===== src/rtl/v_pkg.sv =====
// ---------------------------------------------------------------------------
// v_pkg
// Shared types for the level-0 notify receiver and its report queue.
//
// Contents:
//   CONTEXT_N   number of producer contexts tracked in the shadow table
//   RPT_FIFO_N  default depth of the report queue
//   id_t        producer identifier
//   key_t       level-0 key
//   size_t      level-0 size (0 means the level is empty)
//   rpt_kind_t  kind of change being reported (KEY / SIZE / EMPTY)
//   rpt_t       one queued report {prod_id, key, size, kind}
//   shadow_t    one shadow table entry {vld, key, size}
//   classify()  decides whether a notify produces a report, and of which kind
// ---------------------------------------------------------------------------
package v_pkg;

    localparam int CONTEXT_N  = 8;
    localparam int ID_W       = $clog2(CONTEXT_N);
    localparam int KEY_W      = 8;
    localparam int SIZE_W     = 8;
    localparam int RPT_FIFO_N = 4;

    typedef logic [ID_W-1:0]   id_t;
    typedef logic [KEY_W-1:0]  key_t;
    typedef logic [SIZE_W-1:0] size_t;

    typedef enum logic [1:0] {
        RPT_KEY   = 2'b00,
        RPT_SIZE  = 2'b01,
        RPT_EMPTY = 2'b10
    } rpt_kind_t;

    typedef struct packed {
        id_t       prod_id;
        key_t      key;
        size_t     size;
        rpt_kind_t kind;
    } rpt_t;

    typedef struct packed {
        logic  vld;
        key_t  key;
        size_t size;
    } shadow_t;

    typedef struct packed {
        logic      emit;
        rpt_kind_t kind;
    } cls_t;

    // Compare an incoming level-0 state against what we last saw for that
    // producer. An empty level only matters if the entry was live; a key
    // change (or a previously unknown producer) outranks a size change.
    function automatic cls_t classify(input shadow_t sh, input key_t key, input size_t size);
        cls_t r;
        r.emit = 1'b0;
        r.kind = RPT_KEY;
        if (size == '0) begin
            r.emit = sh.vld;
            r.kind = RPT_EMPTY;
        end else if (!sh.vld || (sh.key != key)) begin
            r.emit = 1'b1;
            r.kind = RPT_KEY;
        end else if (sh.size != size) begin
            r.emit = 1'b1;
            r.kind = RPT_SIZE;
        end
        return r;
    endfunction

endpackage


===== src/rtl/v_rpt_fifo.sv =====
// ---------------------------------------------------------------------------
// v_rpt_fifo
// Synchronous first-word-fall-through queue of rpt_t reports.
//
// Parameters:
//   DEPTH      number of entries, power of two, >= 2
// Ports:
//   clk        clock, all state on rising edge
//   rst        synchronous active-high reset, empties the queue
//   flush      synchronous flush, empties the queue
//   push       write push_data (ignored when full unless pop fires too)
//   push_data  report to enqueue
//   pop        remove the head entry (ignored when empty)
//   head       current head entry (undefined content when empty)
//   full       all DEPTH entries occupied
//   empty      no entries occupied
// ---------------------------------------------------------------------------
module v_rpt_fifo
    import v_pkg::*;
#(
    parameter int DEPTH = RPT_FIFO_N
) (
    input  logic clk,
    input  logic rst,
    input  logic flush,
    input  logic push,
    input  rpt_t push_data,
    input  logic pop,
    output rpt_t head,
    output logic full,
    output logic empty
);

    localparam int PTR_W = $clog2(DEPTH);

    rpt_t             mem [DEPTH];
    logic [PTR_W:0]   wr_ptr;
    logic [PTR_W:0]   rd_ptr;
    logic             do_push;
    logic             do_pop;

    // Pointers carry one extra wrap bit so full and empty are distinguishable
    // without a separate occupancy counter.
    assign empty = (wr_ptr == rd_ptr);
    assign full  = (wr_ptr[PTR_W] != rd_ptr[PTR_W]) &&
                   (wr_ptr[PTR_W-1:0] == rd_ptr[PTR_W-1:0]);

    // A push into a full queue still lands when the head leaves in the same
    // cycle: the write goes to the slot being vacated, so occupancy holds.
    assign do_pop  = pop & ~empty;
    assign do_push = push & (~full | do_pop);

    assign head = mem[rd_ptr[PTR_W-1:0]];

    always_ff @(posedge clk) begin
        if (rst || flush) begin
            wr_ptr <= '0;
            rd_ptr <= '0;
        end else begin
            if (do_push) begin
                wr_ptr <= wr_ptr + (PTR_W+1)'(1);
            end
            if (do_pop) begin
                rd_ptr <= rd_ptr + (PTR_W+1)'(1);
            end
        end
    end

    // Storage needs no reset: entries are only visible once pushed.
    always_ff @(posedge clk) begin
        if (do_push && !rst && !flush) begin
            mem[wr_ptr[PTR_W-1:0]] <= push_data;
        end
    end

endmodule


===== src/rtl/v_lv0_rx.sv =====
// ---------------------------------------------------------------------------
// v_lv0_rx
// Level-0 notify receiver. Keeps a shadow copy of each producer's level-0
// {key, size}, turns notifies that actually change something into KEY / SIZE
// / EMPTY reports, and queues those reports for a downstream consumer.
//
// Parameters:
//   RPT_FIFO_N        report queue depth, power of two, >= 2
// Ports:
//   clk               clock
//   rst               synchronous active-high reset
//   i_lv0_vld_r       notify valid (one per cycle, no backpressure)
//   i_lv0_prod_id_r   producer whose level 0 changed
//   i_lv0_key_r       new level-0 key
//   i_lv0_size_r      new level-0 size, 0 = empty
//   i_busy_r          list engine initialising: ignore notifies, wipe state
//   o_rpt_vld         report available at queue head
//   i_rpt_rdy         consumer takes the head report
//   o_rpt_prod_id     head report producer id    (0 when !o_rpt_vld)
//   o_rpt_key         head report key            (0 when !o_rpt_vld)
//   o_rpt_size        head report size           (0 when !o_rpt_vld)
//   o_rpt_kind        head report kind           (0 when !o_rpt_vld)
//   i_qry_prod_id     shadow lookup address
//   o_qry_vld         shadow entry valid
//   o_qry_key         shadow key   (0 when entry invalid)
//   o_qry_size        shadow size  (0 when entry invalid)
//   o_drop_cnt_r      saturating count of reports lost to a full queue
//   o_ovf_r           sticky "a report was lost" flag
//   i_clr             clears o_drop_cnt_r and o_ovf_r
// ---------------------------------------------------------------------------
module v_lv0_rx
    import v_pkg::*;
#(
    parameter int RPT_FIFO_N = v_pkg::RPT_FIFO_N
) (
    input  logic        clk,
    input  logic        rst,
    input  logic        i_lv0_vld_r,
    input  id_t         i_lv0_prod_id_r,
    input  key_t        i_lv0_key_r,
    input  size_t       i_lv0_size_r,
    input  logic        i_busy_r,
    output logic        o_rpt_vld,
    input  logic        i_rpt_rdy,
    output id_t         o_rpt_prod_id,
    output key_t        o_rpt_key,
    output size_t       o_rpt_size,
    output rpt_kind_t   o_rpt_kind,
    input  id_t         i_qry_prod_id,
    output logic        o_qry_vld,
    output key_t        o_qry_key,
    output size_t       o_qry_size,
    output logic [15:0] o_drop_cnt_r,
    output logic        o_ovf_r,
    input  logic        i_clr
);

    shadow_t shadow_q [CONTEXT_N];

    logic    accept;
    shadow_t cur_sh;
    cls_t    cls;
    logic    push_req;
    rpt_t    push_data;

    rpt_t    fifo_head;
    logic    fifo_full;
    logic    fifo_empty;
    logic    rpt_fire;
    logic    drop;

    // Classification runs against the registered shadow, so a notify sees
    // the state left by the previous edge, never its own update.
    always_comb begin
        accept    = i_lv0_vld_r & ~i_busy_r;
        cur_sh    = shadow_q[i_lv0_prod_id_r];
        cls       = classify(cur_sh, i_lv0_key_r, i_lv0_size_r);
        push_req  = accept & cls.emit;
        push_data = '{prod_id: i_lv0_prod_id_r,
                      key:     i_lv0_key_r,
                      size:    i_lv0_size_r,
                      kind:    cls.kind};
    end

    // Shadow table. Busy wipes only the valid bits; stale key/size data is
    // harmless because every read of it is qualified by vld. A dropped report
    // still updates the shadow so later notifies are classified correctly.
    always_ff @(posedge clk) begin
        if (rst) begin
            for (int i = 0; i < CONTEXT_N; i++) begin
                shadow_q[i] <= '0;
            end
        end else if (i_busy_r) begin
            for (int i = 0; i < CONTEXT_N; i++) begin
                shadow_q[i].vld <= 1'b0;
            end
        end else if (push_req) begin
            if (cls.kind == RPT_EMPTY) begin
                shadow_q[i_lv0_prod_id_r].vld <= 1'b0;
            end else begin
                shadow_q[i_lv0_prod_id_r] <= '{vld:  1'b1,
                                               key:  i_lv0_key_r,
                                               size: i_lv0_size_r};
            end
        end
    end

    // Head is hidden while busy; the queue itself is flushed on the next edge.
    assign o_rpt_vld = ~fifo_empty & ~i_busy_r;
    assign rpt_fire  = o_rpt_vld & i_rpt_rdy;

    v_rpt_fifo #(
        .DEPTH     (RPT_FIFO_N)
    ) u_rpt_fifo (
        .clk       (clk),
        .rst       (rst),
        .flush     (i_busy_r),
        .push      (push_req),
        .push_data (push_data),
        .pop       (rpt_fire),
        .head      (fifo_head),
        .full      (fifo_full),
        .empty     (fifo_empty)
    );

    always_comb begin
        o_rpt_prod_id = '0;
        o_rpt_key     = '0;
        o_rpt_size    = '0;
        o_rpt_kind    = RPT_KEY;
        if (o_rpt_vld) begin
            o_rpt_prod_id = fifo_head.prod_id;
            o_rpt_key     = fifo_head.key;
            o_rpt_size    = fifo_head.size;
            o_rpt_kind    = fifo_head.kind;
        end
    end

    // A push is lost only when the queue is full and nothing leaves this cycle.
    assign drop = push_req & fifo_full & ~rpt_fire;

    // Clear wins over the old count but not over a drop in the same cycle,
    // so the lost report is still accounted for.
    always_ff @(posedge clk) begin
        if (rst) begin
            o_drop_cnt_r <= '0;
            o_ovf_r      <= 1'b0;
        end else if (i_clr) begin
            o_drop_cnt_r <= drop ? 16'd1 : 16'd0;
            o_ovf_r      <= drop;
        end else if (drop) begin
            if (o_drop_cnt_r != 16'hFFFF) begin
                o_drop_cnt_r <= o_drop_cnt_r + 16'd1;
            end
            o_ovf_r <= 1'b1;
        end
    end

    // Query port reads registered state only.
    always_comb begin
        o_qry_vld  = shadow_q[i_qry_prod_id].vld;
        o_qry_key  = '0;
        o_qry_size = '0;
        if (o_qry_vld) begin
            o_qry_key  = shadow_q[i_qry_prod_id].key;
            o_qry_size = shadow_q[i_qry_prod_id].size;
        end
    end

endmodule


===== config.mk =====
export PLATFORM = ihp-sg13g2
export DESIGN_NAME = v_lv0_rx
export DESIGN_NICKNAME = d
export VERILOG_FILES = /design/src/rtl/v_pkg.sv /design/src/rtl/v_rpt_fifo.sv /design/src/rtl/v_lv0_rx.sv
export SDC_FILE = /design/constraint.sdc
export NUM_CORES = 1
export LEC_CHECK = 0
export ABC_CLOCK_PERIOD_IN_PS = 3660
export BUFFER_PORTS_ARGS = -buffer_cell sg13g2_buf_2
export CAP_MARGIN = 10
export CORE_MARGIN = 20
export CORE_UTILIZATION = 61
export DETAILED_ROUTE_END_ITERATION = 8
export PLACE_DENSITY = 0.9
export REMOVE_ABC_BUFFERS = 1
export SLEW_MARGIN = 40
export SYNTH_ARGS = -nofsm -noshare
export SYNTH_HDL_FRONTEND = slang
export SYNTH_HIERARCHICAL = 1
export SYNTH_SLANG_ARGS = --single-unit

===== constraint.sdc =====
create_clock -name clk -period 3.66 [get_ports clk]
set_clock_uncertainty 0.2 [all_clocks]
set_input_delay 0.549 -clock clk [delete_from_list [all_inputs] [get_ports clk]]
set_output_delay 0.549 -clock clk [all_outputs]
set_load 0.02 [all_outputs]

===== ihp-sg13g2_excerpts/config.mk =====
# Excerpt of ihp-sg13g2/config.mk
# A value set with ?= is a default, which the design's own settings replace.
export DONT_USE_CELLS += \
sg13g2_lgcp_1 \
sg13g2_sighold \
sg13g2_slgcp_1 \
sg13g2_dfrbp_2
export MIN_ROUTING_LAYER    ?= Metal2
export MAX_ROUTING_LAYER    ?= Metal5

===== ihp-sg13g2_excerpts/tech.lef =====
# Excerpt of ihp-sg13g2/lef/sg13g2_tech.lef
LAYER Metal1
  TYPE ROUTING ;
  DIRECTION HORIZONTAL ;
  PITCH 0.42 ;
  WIDTH 0.16 ;
END Metal1
LAYER Metal2
  TYPE ROUTING ;
  DIRECTION VERTICAL ;
  PITCH 0.48 ;
  WIDTH 0.20 ;
END Metal2
LAYER Metal3
  TYPE ROUTING ;
  DIRECTION HORIZONTAL ;
  PITCH 0.42 ;
  WIDTH 0.20 ;
END Metal3
LAYER Metal4
  TYPE ROUTING ;
  DIRECTION VERTICAL ;
  PITCH 0.48 ;
  WIDTH 0.20 ;
END Metal4
LAYER Metal5
  TYPE ROUTING ;
  DIRECTION HORIZONTAL ;
  PITCH 0.42 ;
  WIDTH 0.20 ;
END Metal5
# Excerpt of ihp-sg13g2/lef/sg13g2_stdcell.lef
SITE CoreSite
  CLASS CORE ;
  SIZE 0.48 BY 3.78 ;
END CoreSite

===== ihp-sg13g2_excerpts/setRC.tcl =====
# Excerpt of ihp-sg13g2/setRC.tcl
# Resistance in kohm and capacitance in pF, per um of wire. Final timing uses extracted values instead.
set_layer_rc -layer Metal2 -resistance 2.53519E-03 -capacitance 1.69121E-04
set_layer_rc -layer Metal3 -resistance 1.54329E-03 -capacitance 1.82832E-04
set_layer_rc -layer Metal4 -resistance 6.31424E-04 -capacitance 1.66454E-04
set_layer_rc -layer Metal5 -resistance 6.84051E-04 -capacitance 8.57431E-05
set_wire_rc -signal -resistance 2.07259E-03 -capacitance 1.73072E-04
set_wire_rc -clock -resistance 2.48603E-03 -capacitance 1.44812E-04

===== ihp-sg13g2_excerpts/cells.lib =====
/* An excerpt, not the whole library; the values are those that the flow read. Cells: for some kinds
   of gate, the type with the most total area after synthesis of run 1. Some cells of the worst
   setup path after layout of run 1 are included. Delay tables are given for some arcs of that path.
   Everything else is left out. */
/* ihp-sg13g2/lib/sg13g2_stdcell_typ_1p20V_25C.lib */
library (sg13g2_stdcell_typ_1p20V_25C) {
  delay_model : table_lookup;
  capacitive_load_unit (1,pf);
  leakage_power_unit : "1pW";
  time_unit : "1ns";
  voltage_unit : "1V";
  nom_temperature : 25;
  nom_voltage : 1.2;
  operating_conditions (sg13g2_stdcell_typ_1p20V_25C) {
    process : 1;
    temperature : 25;
    voltage : 1.2;
  }
  lu_table_template (TIMING_DELAY_7x7ds1) {
    variable_1 : input_net_transition;
    variable_2 : total_output_net_capacitance;
  }
  cell (sg13g2_buf_8) {
    area : 23.5872;
    cell_leakage_power : 692.69;
    pin (X) {
      direction : "output";
      function : "A";
    }
    pin (A) {
      direction : "input";
      capacitance : 0.00856578;
      rise_capacitance : 0.00870885;
      fall_capacitance : 0.00842272;
    }
  }
  cell (sg13g2_dfrbpq_1) {
    area : 48.9888;
    cell_leakage_power : 510.516;
    pin (Q) {
      direction : "output";
      function : "IQ";
    }
    pin (CLK) {
      direction : "input";
      capacitance : 0.00276968;
      rise_capacitance : 0.00296935;
      fall_capacitance : 0.00253673;
    }
    pin (D) {
      direction : "input";
      capacitance : 0.00141962;
      rise_capacitance : 0.00140953;
      fall_capacitance : 0.00142972;
    }
    pin (RESET_B) {
      direction : "input";
      capacitance : 0.00508666;
      rise_capacitance : 0.00509659;
      fall_capacitance : 0.00507838;
    }
    ff (IQ,IQN) {
      clear : "RESET_B'";
      clocked_on : "CLK";
      next_state : "D";
    }
  }
  cell (sg13g2_mux2_1) {
    area : 18.144;
    cell_leakage_power : 246.339;
    pin (X) {
      direction : "output";
      function : "(!S*A0)+(S*A1)";
    }
    pin (A0) {
      direction : "input";
      capacitance : 0.00278055;
      rise_capacitance : 0.00282301;
      fall_capacitance : 0.00273808;
    }
    pin (A1) {
      direction : "input";
      capacitance : 0.00288461;
      rise_capacitance : 0.0029269;
      fall_capacitance : 0.00284232;
    }
    pin (S) {
      direction : "input";
      capacitance : 0.00505031;
      rise_capacitance : 0.00509659;
      fall_capacitance : 0.00500403;
    }
  }
  cell (sg13g2_nor2b_1) {
    area : 9.072;
    cell_leakage_power : 130.258;
    pin (Y) {
      direction : "output";
      function : "!(A+!B_N)";
    }
    pin (A) {
      direction : "input";
      capacitance : 0.00292348;
      rise_capacitance : 0.00299738;
      fall_capacitance : 0.00284958;
    }
    pin (B_N) {
      direction : "input";
      capacitance : 0.00226593;
      rise_capacitance : 0.00229613;
      fall_capacitance : 0.00223574;
    }
  }
  cell (sg13g2_o21ai_1) {
    area : 9.072;
    cell_leakage_power : 126.64;
    pin (Y) {
      direction : "output";
      function : "!((A1+A2)*B1)";
    }
    pin (A1) {
      direction : "input";
      capacitance : 0.00337155;
      rise_capacitance : 0.00346418;
      fall_capacitance : 0.00327892;
    }
    pin (A2) {
      direction : "input";
      capacitance : 0.0033406;
      rise_capacitance : 0.00352754;
      fall_capacitance : 0.00315366;
    }
    pin (B1) {
      direction : "input";
      capacitance : 0.00320963;
      rise_capacitance : 0.00329962;
      fall_capacitance : 0.00311964;
    }
  }
  cell (sg13g2_or3_1) {
    area : 12.7008;
    pin (X) {
      direction : "output";
      function : "(A+B+C)";
      timing () {
        related_pin : "C";
        timing_sense : positive_unate;
        timing_type : combinational;
        cell_rise (TIMING_DELAY_7x7ds1) {
          index_1 ("0.0186, 0.0966, 0.174, 0.3294, 0.6408, 1.263, 2.5074");
          index_2 ("0.001, 0.0234, 0.039, 0.0648, 0.108, 0.18, 0.3");
          values ( \
            "0.0563994, 0.122522, 0.165827, 0.23746, 0.356866, 0.555543, 0.886858", \
            "0.0926472, 0.159668, 0.203109, 0.274635, 0.393988, 0.593737, 0.924488", \
            "0.11542, 0.183625, 0.2273, 0.298759, 0.418055, 0.617061, 0.948263", \
            "0.147481, 0.219189, 0.262248, 0.333426, 0.452762, 0.651883, 0.982768", \
            "0.191863, 0.271665, 0.314704, 0.385793, 0.504485, 0.702911, 1.03452", \
            "0.24877, 0.34367, 0.387653, 0.458886, 0.576995, 0.775897, 1.10679", \
            "0.318569, 0.438842, 0.487525, 0.560107, 0.680719, 0.877619, 1.20917" \
          );
        }
      }
    }
    pin (A) {
      direction : "input";
      capacitance : 0.00259423;
      rise_capacitance : 0.00260481;
      fall_capacitance : 0.00258366;
    }
    pin (B) {
      direction : "input";
      capacitance : 0.00252763;
      rise_capacitance : 0.00256438;
      fall_capacitance : 0.00249088;
    }
    pin (C) {
      direction : "input";
      capacitance : 0.00240308;
      rise_capacitance : 0.00249939;
      fall_capacitance : 0.00230678;
    }
  }
  cell (sg13g2_xnor2_1) {
    area : 14.5152;
    pin (Y) {
      direction : "output";
      function : "!(A^B)";
      timing () {
        related_pin : "B";
        timing_sense : non_unate;
        timing_type : combinational;
        cell_rise (TIMING_DELAY_7x7ds1) {
          index_1 ("0.0186, 0.0966, 0.174, 0.3294, 0.6408, 1.263, 2.5074");
          index_2 ("0.001, 0.0234, 0.039, 0.0648, 0.108, 0.18, 0.3");
          values ( \
            "0.04714, 0.18021, 0.270233, 0.418857, 0.667403, 1.08137, 1.77114", \
            "0.0754391, 0.216223, 0.306536, 0.455278, 0.70431, 1.11826, 1.80917", \
            "0.0931871, 0.250497, 0.341779, 0.490536, 0.739384, 1.15429, 1.84316", \
            "0.117208, 0.310498, 0.410206, 0.56315, 0.812356, 1.22616, 1.91621", \
            "0.149833, 0.402467, 0.524303, 0.697577, 0.959387, 1.37655, 2.06584", \
            "0.191337, 0.52849, 0.685582, 0.903255, 1.20989, 1.66133, 2.36013", \
            "0.243792, 0.692733, 0.905899, 1.19166, 1.58563, 2.13011, 2.91259" \
          );
        }
      }
    }
    pin (A) {
      direction : "input";
      capacitance : 0.00562179;
      rise_capacitance : 0.00565498;
      fall_capacitance : 0.0055886;
    }
    pin (B) {
      direction : "input";
      capacitance : 0.00508831;
      rise_capacitance : 0.00510961;
      fall_capacitance : 0.00506701;
    }
  }
}

# [After elaboration in Yosys (flattened, before gate mapping)]
# Memories as Yosys holds them, arrays and structs flattened. A register that Yosys moved wholly into a read port is not among the register bits.
# Cells that the tools add are included.
[word_totals] regBits=23 latchBits=0 mem_bits_rw=220 romBits=0 output_inout_bits=56 n_memories=2
[classes] n_addsub=3 mul=0 n_div=0 order_cmp=0 n_eq_ne=7 shifts=0 n_mux=46 n_bitwise=22 n_reduce_logical=13
[memory_table] memory="shadow_q" depth=8 width=17 read_ports=2 rd_clocked_by_memory_dff=0 write_ports=8 line_no="v_lv0_rx.sv:58" rtl="shadow_t shadow_q [CONTEXT_N];"
[memory_table] memory="u_rpt_fifo.mem" depth=4 width=21 read_ports=1 rd_clocked_by_memory_dff=1 write_ports=1 line_no="v_rpt_fifo.sv:36" rtl="rpt_t mem [DEPTH];"
[ops] operator="16-bit 2-to-1 mux" n=3
[ops] operator="8-bit 2-to-1 mux" n=4
[ops] operator="1-bit 2-to-1 mux" n=29
[ops] operator="17-bit 2-to-1 mux" n=1
[ops] operator="17-bit OR reduction" n=1
[ops] operator="16-bit by 1-bit adder with 16-bit output, second input constant" n=1
[ops] operator="16-bit != test, second input constant" n=1
[ops] operator="8-bit != test" n=2
[ops] operator="3-bit 2-to-1 mux" n=5
[ops] operator="1-bit OR" n=10
[ops] operator="1-bit bitwise AND" n=8
[ops] operator="8-bit logical NOT" n=1
[ops] operator="2-bit 2-to-1 mux" n=4
[ops] operator="3-bit by 1-bit adder with 3-bit output, second input constant" n=2
[ops] operator="1-bit inverter" n=4
[ops] operator="2-bit nonzero test" n=2
[ops] operator="3-bit equality test" n=1
[ops] operator="1-bit logical AND" n=3
[ops] operator="1-bit logical NOT" n=3
[ops] operator="2-bit equality test" n=1
[ops] operator="2-bit equality test, second input constant" n=1
[ops] operator="1-bit logical OR" n=2
[ops] operator="2-bit AND reduction" n=1
[ops] operator="1-bit != test" n=1

# [Longest topological paths before layout]
# Gate-level depths: netlist of run 1.
# An unclocked memory read counts as a cell.
[depth] depth_word=14 ltp_mapped=18

# [By module]
# Netlist of run 1, hierarchy kept.
[by_module_without_submodules] mod="v_lv0_rx" instances=1 cells_each=959 area_per_inst_um2=18047.1 seq_area_each_um2=7495.3
[by_module_without_submodules] mod="v_rpt_fifo" instances=1 cells_each=256 area_per_inst_um2=7515.2 seq_area_each_um2=4507.0

# [Worst setup path before layout of run 1]
# OpenSTA, ideal clock, no wires.
[synth_timing] path_type="input -> register" from="in i_lv0_prod_id_r[2]" to="mem u_rpt_fifo/mem[0][1] (netlist name)" arrival_ps=2464 required_time_ps=3338 slack_ps=874 path_stages=16 path_buffers=4 path_cell_list="buf_2 mux2_1 mux4_1 a221oi_1 xnor2_1 nor4_1 nand3_1 buf_1 o21ai_1 buf_2 nor2_1 inv_1 nor4_1 nor2b_1 buf_2 mux2_1"
[synth_between] elab_chain_len=11 word_cells_on_any_way=14 classes_between="eq/ne (2); mux (5); bitwise (2); reduce/logical (4); memory (1)"
[synth_lines] item="start, declared" line_no="v_lv0_rx.sv:39" rtl="input id_t i_lv0_prod_id_r,"
[synth_lines] item="memory read 8 x 17 bit *"
[synth_lines] item="8-bit != test (tied with other cells)" line_no="v_pkg.sv:65" rtl="end else if (sh.size != size) begin"
[synth_lines] item="3-bit 2-to-1 mux / 1-bit logical OR (equally long branches)" line_no="v_pkg.sv:65, v_pkg.sv:62"
[synth_lines] item="3-bit 2-to-1 mux" line_no="v_pkg.sv:62" rtl="end else if (!sh.vld || (sh.key != key)) begin"
[synth_lines] item="3-bit 2-to-1 mux *" line_no="v_pkg.sv:59" rtl="if (size == '0) begin"
[synth_lines] item="1-bit bitwise AND *" line_no="v_lv0_rx.sv:78" rtl="push_req = accept & cls.emit;"
[synth_lines] item="net push_req" line_no="v_lv0_rx.sv:63" rtl="logic push_req;"
[synth_lines] item="1-bit bitwise AND *" line_no="v_rpt_fifo.sv:51" rtl="assign do_push = push & (~full | do_pop);"
[synth_lines] item="1-bit logical AND * (2 in series)" line_no="v_rpt_fifo.sv:71" rtl="if (do_push && !rst && !flush) begin"
[synth_lines] item="1-bit 2-to-1 mux *" line_no="v_rpt_fifo.sv:71"
[synth_lines] item="1-bit 2-to-1 mux (implied by the code) *" line_no="v_rpt_fifo.sv:72" rtl="mem[wr_ptr[PTR_W-1:0]] <= push_data;"
[synth_lines] item="end, declared" line_no="v_rpt_fifo.sv:36"
# The timed path passes the listed nets; every way through them passes the cells marked *.

# [Final worst setup path of run 1]
[layout_timing] from="in i_lv0_prod_id_r[0]" to="mem u_rpt_fifo/mem[3][20] (netlist name)"
# Same word-level chain as after synthesis.

# [Cells and area after synthesis of run 1, for the excerpt's cell types]
[synth_cell_usage] cell="dfrbpq_1" n=245 area_um2=12002.3
[synth_cell_usage] cell="mux2_1" n=248 area_um2=4499.7
[synth_cell_usage] cell="nor2b_1" n=154 area_um2=1397.1
[synth_cell_usage] cell="buf_8" n=20 area_um2=471.7
[synth_cell_usage] cell="o21ai_1" n=45 area_um2=408.2
[synth_cell_usage] cell="or3_1" n=18 area_um2=228.6
[synth_cell_usage] cell="xnor2_1" n=12 area_um2=174.2
[synth_cell_usage] cell="types not in the excerpt (31)" n=473 area_um2=6380.5
[synth_cell_usage] cell="all cells" n=1215 area_um2=25562.4

# [Cell delays on the worst setup path of the routed design of run 1]
# Loads are pin plus wire capacitance. Wire resistance can move a delay away from a plain table lookup.
[layout_path_start] path_type="input -> register" input_arrival_ns=0.5490
[layout_path_arcs] cell="buf_2" pins="A->X" edges="rise->rise" wire_delay_in_ns=0.0000 input_slew_ns=0.0001 fanout=8 load_pF=0.0644 cell_delay_ns=0.1402
[layout_path_arcs] cell="buf_2" pins="A->X" edges="rise->rise" wire_delay_in_ns=0.0034 input_slew_ns=0.1371 fanout=7 load_pF=0.0432 cell_delay_ns=0.1721
[layout_path_arcs] cell="buf_1" pins="A->X" edges="rise->rise" wire_delay_in_ns=0.0010 input_slew_ns=0.0982 fanout=5 load_pF=0.0293 cell_delay_ns=0.1659
[layout_path_arcs] cell="mux2_1" pins="S->X" edges="rise->fall" wire_delay_in_ns=0.0006 input_slew_ns=0.1256 fanout=1 load_pF=0.0082 cell_delay_ns=0.2011
[layout_path_arcs] cell="mux4_1" pins="A2->X" edges="fall->fall" wire_delay_in_ns=0.0001 input_slew_ns=0.0489 fanout=1 load_pF=0.0129 cell_delay_ns=0.2252
[layout_path_arcs] cell="xnor2_1" pins="B->Y" edges="fall->rise" wire_delay_in_ns=0.0002 input_slew_ns=0.0712 fanout=1 load_pF=0.0199 cell_delay_ns=0.1829
[layout_path_arcs] cell="nand4_1" pins="B->Y" edges="rise->fall" wire_delay_in_ns=0.0006 input_slew_ns=0.1906 fanout=1 load_pF=0.0077 cell_delay_ns=0.1779
[layout_path_arcs] cell="nor4_1" pins="D->Y" edges="fall->rise" wire_delay_in_ns=0.0002 input_slew_ns=0.1333 fanout=1 load_pF=0.0145 cell_delay_ns=0.2698
[layout_path_arcs] cell="nand3_1" pins="C->Y" edges="rise->fall" wire_delay_in_ns=0.0003 input_slew_ns=0.2958 fanout=2 load_pF=0.0088 cell_delay_ns=0.1762
[layout_path_arcs] cell="o21ai_1" pins="A1->Y" edges="fall->rise" wire_delay_in_ns=0.0001 input_slew_ns=0.1152 fanout=2 load_pF=0.0117 cell_delay_ns=0.1777
[layout_path_arcs] cell="nor2_1" pins="B->Y" edges="rise->fall" wire_delay_in_ns=0.0002 input_slew_ns=0.1635 fanout=4 load_pF=0.0273 cell_delay_ns=0.1600
[layout_path_arcs] cell="nand3_1" pins="C->Y" edges="fall->rise" wire_delay_in_ns=0.0007 input_slew_ns=0.1226 fanout=3 load_pF=0.0134 cell_delay_ns=0.1140
[layout_path_arcs] cell="or3_1" pins="C->X" edges="rise->rise" wire_delay_in_ns=0.0001 input_slew_ns=0.0875 fanout=8 load_pF=0.0621 cell_delay_ns=0.2617
[layout_path_arcs] cell="buf_2" pins="A->X" edges="rise->rise" wire_delay_in_ns=0.0020 input_slew_ns=0.2558 fanout=7 load_pF=0.0540 cell_delay_ns=0.2202
[layout_path_arcs] cell="mux2_1" pins="S->X" edges="rise->fall" wire_delay_in_ns=0.0007 input_slew_ns=0.1181 fanout=1 load_pF=0.0058 cell_delay_ns=0.1921
[layout_capture] arrival_ns=3.3964 required_time_ns=3.6257 slack_ns=0.2293

==> results.ini, run 1 <==
[sta]
rsz0062_at_grt=no
finalSetupTns_ns=0
hold_slack_ns=0.113
hold_viol=0
drv_fanout=0
setup_viol=0
fin_crit_sh_pct=93.7
final_max_slew_viol_count=0
period_minus_slack_ns=3.43
worst_slew_pin_slew_ns=0.562
max_freq_mhz=291
slew_headroom_pct=77.6

[pwr]
pwr-share-clk_pct=35.1
p_sw_share_pct=15.8
ir_worst_vdd_v=0.00362
p_switching_mw=1.01
seqPwrFrac_pct=58.9
power_frac_comb_pct=6.1
power.total_mw=6.43
leakagePower_nw=926
cellPowerDensity_mw_per_mm2=218
p_int_mw=5.41

[clock_tree]
cts_max_path_buffers=3
postCtsHoldBufs=0
cts_setup_buffers=0
cts_tree=built
clock-sinks=245
clk_pin_slew_worst_paths_ns=0.03
numCtsBuffers=40
htree_levels=3
clock-root-buffer=buf_8
ctsResizeCount=0
clk_latency_ns=0.29

[final_layout]
area_delta_synth_final_pct=15.5
antenna_cells=0
fin_nets=1637
drive_gt1_share_pct=10.3

[placement]
place_congestion=0.502
hpwl_um=38700
numPortBuffers=83

[global_route]
antenna_found_initial=0
first_global_vias=10600
track_usage_pct=11.4
grt_max_degree=9
grt_pass1_wl_um=78900
gr-total-overflow=0

[floorplanning]
die_w_um=245
core-area_sq_mm=0.0410
floorplan.initialDensity_pct=62.4
dieArea_sq_mm=0.0599
n_tap_cell=0
die_height_um=245
std_cell_rows=53
io_pins=84

[drt]
ant_nets=0
drt_iter0_drc=618
wl_per_cell_um=32.2
wl_metal2_um=26900
via_per_inst=6.53
route.metal4.wl_um=3450
via_count=10500
wl_metal3_um=21400
firstDrtPassIters=5
wirelength_um=51900
drc=0

[worst_setup_path]
worstSetupPathType=in2reg
startpoint_type=primary input
end_kind=flip-flop
crit_arrival_ns=3.40
max_stage_delay_ns=0.27
cp.required_ns=3.63
endpoint=u_rpt_fifo/mem[3][20]$_DFFE_PP_
r2r_slack_ns=0.84
cp_cell_sequence=buf_2 > buf_2 > buf_1 > mux2_1 > mux4_1 > xnor2_1 > nand4_1 > nor4_1 > nand3_1 > o21ai_1 > nor2_1 > nand3_1 > or3_1 > buf_2 > mux2_1
cp_max_fo=8
path_common_cell=buf_2
r2r-start=shadow_q[5][6]$_SDFFCE_PN0P_
reg2reg_depth=12
crit_path_start=i_lv0_prod_id_r[0]
slowest_stage=nor4_1
r2r-end=u_rpt_fifo/mem[3][20]$_DFFE_PP_

[logic_synthesis]
synth.cell_area_sq_mm=0.0256
postSynthCellCount=1215
yosys.cell_types.count=38
synthFlopType=dfrbpq_1
ys_warn_count=4
yosys.area.top_type_share_pct=47.0
yosysMostFrequentCell=mux2_1
ys_top_cells_by_count=mux2_1, dfrbpq_1, nor2b_1, mux4_1, buf_1
synth_area_leader_cell=dfrbpq_1
synth_area_per_cell_sq_um=21.0
synthTopCellsByArea=dfrbpq_1, mux2_1, mux4_1, nor2b_1, buf_8
seq_area_frac_synth_pct=47.0
ys_seq_elements=245

[job]
maxCapViolations=0

[min_path]
hold_path.class=reg2reg

[run_status]
status=finished clean

[worst min-delay path by stage]
stage                                         startpoint                              to  slack (ns)  cells after the start
after floorplan            shadow_q[4][16]$_SDFFCE_PN0P_   shadow_q[4][16]$_SDFFCE_PN0P_        0.08                      2
after global placement     shadow_q[6][16]$_SDFFCE_PN0P_   shadow_q[6][16]$_SDFFCE_PN0P_         0.1                      2
after detailed placement   shadow_q[4][16]$_SDFFCE_PN0P_   shadow_q[4][16]$_SDFFCE_PN0P_        0.11                      2
after CTS                  shadow_q[4][16]$_SDFFCE_PN0P_   shadow_q[4][16]$_SDFFCE_PN0P_        0.11                      2
after global routing      u_rpt_fifo/mem[2][4]$_DFFE_PP_  u_rpt_fifo/mem[2][4]$_DFFE_PP_        0.13                      1
final                               o_ovf_r$_SDFFE_PP0P_            o_ovf_r$_SDFFE_PP0P_        0.11                      1
[flip-flops by register name (all words and copies together) (netlist names), named ones only]
| name | flops |
|---|---|
| shadow_q | 136 |
| u_rpt_fifo/mem | 84 |
| o_drop_cnt_r | 16 |
| u_rpt_fifo/rd_ptr | 3 |
| u_rpt_fifo/wr_ptr | 3 |
| o_ovf_r | 1 |
[per-stage QoR]
step	cells	util, %	setup slack [ns]	instance area, sq um
floorplan	1346	-	0.494	25900
global placement	1567	67.9	0.0730	27800
detailed placement	1567	67.9	0.0618	27800
CTS	1609	72.0	0.347	29500
global route	1609	72.0	0.0848	29500
finish	1609	72.0	0.229	29500
[routing by layer]
layer / vias up / global-route usage, % / share of wire (%)
Metal5: - / 0 / 0.24
Metal4: 15 / 1.09 / 6.6
Metal3: 479 / 16.8 / 41
Metal2: 4870 / 29.1 / 52
Metal1: 5148 / - / -
[power groups by stage]
stage               registers [mW]  clock network (mW)  logic [mW]
floorplan                     3.79                   0       0.229
global placement              3.81                   0       0.368
detailed placement            3.81                   0       0.376
CTS                           3.78                2.26       0.381
global route                  3.79                2.35       0.418
finish                        3.78                2.25       0.390
[cells by family after synthesis]
kind of cell / after synthesis / synth area share (%)
AO/OA/AOI/OAI: 126 / 4.94
buffers and inverters: 132 / 5.96
flip-flops: 245 / 47.0
AND/OR/NAND/NOR: 384 / 14.2
multiplexers: 312 / 27.1
other: 2 / 0.0568
XOR/XNOR: 14 / 0.795
[area by class of cell]
type,count,area [sq um]
repair buffers,221,1910
clock buffers,42,1690
inverters,20,111
tie cells,245,1780
flip-flops and latches,245,12000
fillers,1650,11500
multi-input cells,836,12000
[worst max-delay path: cells and delay by family]
kind,cells,cell delay [ns]
AND/OR/NAND/NOR,6,1.16
multiplexers,3,0.62
buffers and inverters,4,0.70
AO/OA/AOI/OAI,1,0.18
XOR/XNOR,1,0.18
[cells in the final DEF, fill, tap and decap left out, types with 2 or more instances in the layout]
| cell | count |
|---|---|
| nand4_1 | 13 |
| nor2b_1 | 154 |
| buf_4 | 3 |
| and3_1 | 5 |
| a22oi_1 | 19 |
| nand3b_1 | 4 |
| or3_1 | 18 |
| inv_1 | 19 |
| xnor2_1 | 12 |
| nor2_1 | 44 |
| mux4_1 | 64 |
| o21ai_1 | 45 |
| or2_1 | 11 |
| tiehi | 245 |
| xor2_1 | 2 |
| buf_8 | 16 |
| nor4_1 | 7 |
| dfrbpq_1 | 245 |
| and2_1 | 40 |
| nand2b_1 | 13 |
| buf_2 | 104 |
| buf_1 | 108 |
| nor2b_2 | 2 |
| mux2_1 | 248 |
| a21o_1 | 13 |
| and4_1 | 4 |
| nand2_1 | 23 |
| nor3_1 | 14 |
| a221oi_1 | 7 |
| or4_1 | 9 |
| nand3_1 | 16 |
| nor3_2 | 4 |
| buf_16 | 32 |
| a21oi_1 | 42 |
No activity file was read; power rests on OpenSTA's default activity.
==> run 2, diff against run 1 <==
--- a/config.mk
+++ b/config.mk
@@ -8,10 +8,12 @@
 export ABC_CLOCK_PERIOD_IN_PS = 3660
 export BUFFER_PORTS_ARGS = -buffer_cell sg13g2_buf_2
 export CAP_MARGIN = 10
+export CELL_PAD_IN_SITES_DETAIL_PLACEMENT = 0
+export CELL_PAD_IN_SITES_GLOBAL_PLACEMENT = 1
 export CORE_MARGIN = 20
-export CORE_UTILIZATION = 61
+export CORE_UTILIZATION = 52
 export DETAILED_ROUTE_END_ITERATION = 8
-export PLACE_DENSITY = 0.9
+export PLACE_DENSITY = 0.91
 export REMOVE_ABC_BUFFERS = 1
 export SLEW_MARGIN = 40
 export SYNTH_ARGS = -nofsm -noshare
==> run 2 against run 1 <==
  * Total power barely moved
  * Register-to-register slack improved by 0.07 ns
  * Clock-buffer cell count unchanged
  * Hold slack gained 0.0023 ns
  * Non-clock buffer count grew 3
  * Flip-flop and latch count is the same
==> results.ini, run 2 (same netlist as run 1, synthesis figures left out) <==
[clock_tree]
clock-root-buffer=buf_8  ; unchanged
clock-sinks=245  ; unchanged
cts_max_path_buffers=3  ; unchanged
cts_setup_buffers=0  ; unchanged
clk_latency_ns=0.30  ; was 0.29 ns
htree_levels=3  ; unchanged
clk_pin_slew_worst_paths_ns=0.03  ; about the same
cts_tree=built  ; unchanged
postCtsHoldBufs=0  ; unchanged
ctsResizeCount=0  ; unchanged
numCtsBuffers=40  ; unchanged

[drt]
firstDrtPassIters=4  ; was 5
via_count=10000  ; was 10,500
drt_iter0_drc=548  ; was 618
ant_nets=0  ; unchanged
wl_per_cell_um=31.8  ; was 32.2 um
drc=0  ; unchanged
via_per_inst=6.23  ; was 6.53
wirelength_um=51300  ; was 51,900 um

[global_route]
grt_pass1_wl_um=78000  ; was 78,900 um
gr-total-overflow=0  ; unchanged
metal2_usage_pct=23.9  ; was 29.1%
track_usage_pct=9.76  ; was 11.4%
grt-busiest-layer=Metal2  ; unchanged
grt_max_degree=9  ; unchanged
globalRoutemetal4Util_pct=0.138  ; was 1.09%
antenna_found_initial=0  ; unchanged
first_global_vias=10600  ; about the same
metal3_usage_pct=15.9  ; was 16.8%

[min_path]
min-delay-start=shadow_q[6][16]$_SDFFCE_PN0P_  ; was o_ovf_r$_SDFFE_PP0P_
hold_path.class=reg2reg  ; unchanged
min_to=shadow_q[6][16]$_SDFFCE_PN0P_  ; was o_ovf_r$_SDFFE_PP0P_
hold_depth=2  ; was 1

[worst_setup_path]
cp_top_family=simple AND/OR/NAND/NOR gates  ; unchanged
r2r-end=u_rpt_fifo/mem[0][15]$_DFFE_PP_  ; was u_rpt_fifo/mem[3][20]$_DFFE_PP_
cp_max_fo=8  ; unchanged
path_buf_inv=7  ; was 4
crit_arrival_ns=3.30  ; was 3.40 ns
cp.required_ns=3.63  ; about the same
r2r_slack_ns=0.91  ; was 0.84 ns
startpoint_type=primary input  ; unchanged
cp_cell_sequence=buf_2 > buf_8 > buf_4 > buf_2 > buf_1 > and2_1 > a21oi_1 > xor2_1 > nor2b_1 > nand4_1 > o21ai_1 > nor2_1 > inv_1 > nor4_1 > nor2b_1 > buf_2 > mux2_1  ; was buf_2 > buf_2 > buf_1 > mux2_1 > mux4_1 > xnor2_1 > nand4_1 > nor4_1 > nand3_1 > o21ai_1 > nor2_1 > nand3_1 > or3_1 > buf_2 > mux2_1
path_common_cell=buf_2  ; unchanged
max_stage_delay_ns=0.40  ; was 0.27 ns
slowest_stage=nor2b_1  ; was nor4_1
end_kind=flip-flop  ; unchanged
worstSetupPathType=in2reg  ; unchanged
reg2reg_depth=13  ; was 12
r2r-start=shadow_q[0][8]$_SDFFCE_PN0P_  ; was shadow_q[5][6]$_SDFFCE_PN0P_

[sta]
period_minus_slack_ns=3.33  ; was 3.43 ns
final_max_slew_viol_count=0  ; unchanged
drv_fanout=0  ; unchanged
rsz0062_at_grt=no  ; unchanged
hold_viol=0  ; unchanged
worst_slew_pin_slew_ns=0.612  ; was 0.562 ns
finalSetupTns_ns=0  ; unchanged
slew_headroom_pct=75.6  ; was 77.6%
max_freq_mhz=301  ; was 291 MHz
hold_slack_ns=0.115  ; was 0.113 ns
worst_slack_ns=0.333  ; was 0.229 ns
fin_crit_sh_pct=90.9  ; was 93.7%
setup_viol=0  ; unchanged

[floorplanning]
dieArea_sq_mm=0.0685  ; was 0.0599 sq mm
core-area_sq_mm=0.0477  ; was 0.0410 sq mm
n_tap_cell=0  ; unchanged
die_height_um=262  ; was 245 um
io_pins=84  ; unchanged
floorplan.initialDensity_pct=53.6  ; was 62.4%
die_w_um=262  ; was 245 um
std_cell_rows=57  ; was 53

[final_layout]
fin_nets=1640  ; was 1,637
layout_common_cells=mux2_1, dfrbpq_1, tiehi  ; unchanged
layout_commonest_cell=mux2_1  ; unchanged
drive_gt1_share_pct=10.1  ; was 10.3%
fin_area_sq_mm=0.0296  ; was 0.0295 sq mm
area_delta_synth_final_pct=15.6  ; was 15.5%
antenna_cells=0  ; unchanged
fillCellCount=2326  ; was 1,650
final_cells=1612  ; was 1,609
largest_register_ffs=136  ; unchanged
regMostFlops=shadow_q  ; unchanged

[pwr]
seqPwrFrac_pct=58.8  ; was 58.9%
p_switching_mw=1.02  ; was 1.01 mW
pwr-share-clk_pct=35.2  ; was 35.1%
p_sw_share_pct=15.8  ; about the same
cellPowerDensity_mw_per_mm2=218  ; about the same
ir_worst_vdd_v=0.00220  ; was 0.00362 V
leakagePower_nw=1310  ; was 926 nW
power_frac_comb_pct=6.1  ; about the same
p_int_mw=5.41  ; about the same

[placement]
hpwl_um=39100  ; was 38,700 um
dpl_cell_area_sq_mm=0.0279  ; was 0.0278 sq mm
numPortBuffers=83  ; unchanged
place_congestion=0.498  ; was 0.502
dpl_worst_slack_ns=0.0962  ; was 0.0618 ns
placedCellCount=1570  ; was 1,567

[job]
maxCapViolations=0  ; unchanged

[run_status]
status=finished clean  ; unchanged

## run 2: cell type report
class                           instances  area [sq um]  area share [%]
Multi-Input combinational cell        836         12000            40.7
Sequential cell                       245         12000            40.6
Timing Repair Buffer                  224          1950            6.60
Inverter                               20           111           0.375
Tie cell                              245          1780            6.02
Clock buffer                           42          1690            5.71
## run 2: worst max-delay path by stage
| stage | startpoint | end | cells past startpoint |
|---|---|---|---|
| 6_report | i_lv0_prod_id_r[0] | u_rpt_fifo/mem[0][15]$_DFFE_PP_ | 17 |
| 5_1_grt | i_lv0_prod_id_r[0] | u_rpt_fifo/mem[0][16]$_DFFE_PP_ | 17 |
| 4_1_cts | i_lv0_prod_id_r[0] | u_rpt_fifo/mem[0][15]$_DFFE_PP_ | 17 |
| 3_5_place_dp | i_lv0_prod_id_r[0] | u_rpt_fifo/mem[0][15]$_DFFE_PP_ | 17 |
| 3_3_place_gp | i_lv0_prod_id_r[0] | u_rpt_fifo/mem[0][16]$_DFFE_PP_ | 17 |
| 2_1_floorplan | i_lv0_prod_id_r[2] | u_rpt_fifo/mem[0][0]$_DFFE_PP_ | 12 |
## run 2: power by group through the flow
| stage | Clock, mW | Combinational, mW | Sequential (mW) |
|---|---|---|---|
| floorplan | 0 | 0.229 | 3.79 |
| global placement | 0 | 0.378 | 3.81 |
| detailed placement | 0 | 0.382 | 3.81 |
| CTS | 2.27 | 0.384 | 3.78 |
| global route | 2.36 | 0.419 | 3.79 |
| finish | 2.26 | 0.389 | 3.78 |
## run 2: through the flow
stage	power, mW	utilization (%)
after global routing	6.57	62.0
final	6.43	62.0
after global placement	4.18	58.4
after detailed placement	4.19	58.4
after CTS	6.44	62.0
after floorplan	4.02	-
## run 2: layer usage
layer   part of all wire (%)  wire length (um)
Metal2                    53             27000
Metal3                    45             23000
Metal4                   2.4              1210
Metal5                 0.014                 7
## run 2: worst register-to-register path, stage delays in order, from the launching register on
cell and delay, ns:
dfrbpq_1 0.19, mux2_1 0.12, mux4_1 0.20, a21oi_1 0.09, xor2_1 0.14, nor2b_1 0.11
nand4_1 0.08, o21ai_1 0.12, nor2_1 0.21, inv_1 0.14, nor4_1 0.18, nor2b_1 0.40
buf_2 0.26, mux2_1 0.19
==> run 3, diff against run 2 <==
--- a/config.mk
+++ b/config.mk
@@ -10,6 +10,7 @@
 export CAP_MARGIN = 10
 export CELL_PAD_IN_SITES_DETAIL_PLACEMENT = 0
 export CELL_PAD_IN_SITES_GLOBAL_PLACEMENT = 1
+export CORE_ASPECT_RATIO = 0.8
 export CORE_MARGIN = 20
 export CORE_UTILIZATION = 52
 export DETAILED_ROUTE_END_ITERATION = 8
==> run 3 against run 2 <==
  * Setup slack worse by 0.011 ns
  * Critical endpoint unchanged
  * Flip-flop and latch count unchanged
  * First-iteration DRC count down 3.5%
  * Critical path type unchanged
  * Sequential power about the same
==> results.ini, run 3 (same netlist as run 1, synthesis figures left out) <==
[final_layout]
layout_common_cells=mux2_1, dfrbpq_1, tiehi  ; unchanged
antenna_cells=0  ; unchanged
area_delta_synth_final_pct=16.1  ; was 15.6%
regMostFlops=shadow_q  ; unchanged
layout_commonest_cell=mux2_1  ; unchanged
largest_register_ffs=136  ; unchanged
drive_gt1_share_pct=10.4  ; was 10.1%
fin_nets=1649  ; was 1,640
final_cells=1621  ; was 1,612

[sta]
setup_viol=0  ; unchanged
fin_crit_sh_pct=91.2  ; was 90.9%
rsz0062_at_grt=no  ; unchanged
worst_slew_pin_slew_ns=0.551  ; was 0.612 ns
final_max_slew_viol_count=0  ; unchanged
finalSetupTns_ns=0  ; unchanged
period_minus_slack_ns=3.34  ; was 3.33 ns
slew_headroom_pct=78.0  ; was 75.6%
worst_slack_ns=0.322  ; was 0.333 ns
drv_fanout=0  ; unchanged
hold_viol=0  ; unchanged
max_freq_mhz=300  ; was 301 MHz

[worst_setup_path]
startpoint_type=primary input  ; unchanged
end_kind=flip-flop  ; unchanged
crit_arrival_ns=3.31  ; was 3.30 ns
cp.required_ns=3.63  ; about the same
cp_max_fo=8  ; unchanged
worstSetupPathType=in2reg  ; unchanged

[pwr]
cellPowerDensity_mw_per_mm2=217  ; was 218 mW/mm^2
p_switching_mw=1.02  ; about the same
p_int_mw=5.41  ; about the same
power.total_mw=6.43  ; about the same
power_frac_comb_pct=6.1  ; about the same
seqPwrFrac_pct=58.7  ; was 58.8%
pwr-share-clk_pct=35.1  ; was 35.2%
leakagePower_nw=1300  ; was 1310 nW
ir_worst_vdd_v=0.00283  ; was 0.00220 V
p_sw_share_pct=15.8  ; about the same

[clock_tree]
numCtsBuffers=40  ; unchanged
ctsResizeCount=0  ; unchanged
htree_levels=3  ; unchanged
clock-root-buffer=buf_8  ; unchanged
cts_tree=built  ; unchanged
clock-sinks=245  ; unchanged
postCtsHoldBufs=0  ; unchanged
clk_latency_ns=0.29  ; was 0.30 ns
cts_setup_buffers=0  ; unchanged
cts_max_path_buffers=3  ; unchanged
clk_pin_slew_worst_paths_ns=0.02  ; was 0.03 ns

[placement]
numPortBuffers=83  ; unchanged
hpwl_um=40400  ; was 39,100 um
place_congestion=0.515  ; was 0.498
placedCellCount=1579  ; was 1,570
dpl_worst_slack_ns=0.109  ; was 0.0962 ns

[floorplanning]
io_pins=84  ; unchanged
floorplan.initialDensity_pct=53.5  ; was 53.6%
die_w_um=288  ; was 262 um
dieArea_sq_mm=0.0686  ; was 0.0685 sq mm
die_height_um=238  ; was 262 um
n_tap_cell=0  ; unchanged
core-area_sq_mm=0.0477  ; about the same
std_cell_rows=51  ; was 57

[drt]
wirelength_um=52500  ; was 51,300 um
wl_metal2_um=25700  ; was 27,000 um
drt_iter0_drc=529  ; was 548
firstDrtPassIters=5  ; was 4
via_per_inst=6.22  ; was 6.23
via_count=10100  ; was 10,000
route.metal4.wl_um=1750  ; was 1210 um
drc=0  ; unchanged
wl_metal3_um=24900  ; was 23,000 um
ant_nets=0  ; unchanged
wl_per_cell_um=32.4  ; was 31.8 um

[global_route]
first_global_vias=10700  ; was 10,600
gr-total-overflow=0  ; unchanged
antenna_found_initial=0  ; unchanged
track_usage_pct=9.96  ; was 9.76%
grt_pass1_wl_um=79600  ; was 78,000 um
grt_max_degree=9  ; unchanged

[run_status]
status=finished clean  ; unchanged

[min_path]
hold_path.class=reg2reg  ; unchanged

[job]
maxCapViolations=0  ; unchanged

-- run 3: changes by cell type in the layout (fill, tap and decap cells not counted) --
cell	delta
buf_1	+3
buf_8	+3
buf_4	+3
-- run 3: final timing paths --
path                                  startpoint                              end  slack [ns]  cells after the start
hold reg to reg   u_rpt_fifo/mem[1][3]$_DFFE_PP_   u_rpt_fifo/mem[1][3]$_DFFE_PP_        0.11                      1
hold / removal    u_rpt_fifo/mem[1][3]$_DFFE_PP_   u_rpt_fifo/mem[1][3]$_DFFE_PP_        0.11                      1
setup reg to reg    shadow_q[4][0]$_SDFFCE_PN0P_   u_rpt_fifo/mem[1][5]$_DFFE_PP_        0.95                     12
setup / recovery              i_lv0_prod_id_r[0]  u_rpt_fifo/mem[0][15]$_DFFE_PP_        0.32                     18
-- run 3: layout make-up --
class                      instances  area (sq um)
fill                            2367         18100
sequential                       245         12000
clock buffer                      42          1690
timing repair buffer             233          2090
inverter                          20           111
tie                              245          1780
multi-input combinational        836         12000
-- run 3: stage by stage --
step / area, sq um / hold WS (ns) / util (%)
2_1_floorplan: 25900 / 0.0822 / -
3_3_place_gp: 28000 / 0.0981 / 58.6
3_5_place_dp: 28000 / 0.106 / 58.6
4_1_cts: 29700 / 0.115 / 62.2
5_1_grt: 29700 / 0.126 / 62.2
6_report: 29700 / 0.114 / 62.2
-- run 3: per-layer routing --
metal / global-route usage [%] / part of all wire, % / vias up
Metal1: - / - / 5160
Metal2: 22.6 / 49 / 4703
Metal3: 17.4 / 47 / 217
Metal4: 0.302 / 3.3 / 9
Metal5: 0.0405 / 0.21 / -
-- run 3: power by group through the flow --
stage / Clock (mW) / Combinational (mW) / Sequential [mW]
final: 2.26 / 0.393 / 3.78
after global routing: 2.36 / 0.423 / 3.78
after floorplan: 0 / 0.229 / 3.79
after CTS: 2.27 / 0.388 / 3.78
after detailed placement: 0 / 0.385 / 3.81
after global placement: 0 / 0.381 / 3.80
-- run 3: worst max-delay path: stages --
cell and delay (ns):
buf_2 0.15, buf_4 0.16, buf_1 0.17, inv_2 0.16, buf_1 0.16, a21oi_1 0.09, a21oi_1 0.09, o21ai_1 0.18
a22oi_1 0.19, nand4_1 0.11, o21ai_1 0.12, nor2_1 0.22, inv_1 0.16, nor4_1 0.15, nor2b_1 0.16, buf_8 0.12
buf_2 0.17, mux2_1 0.19
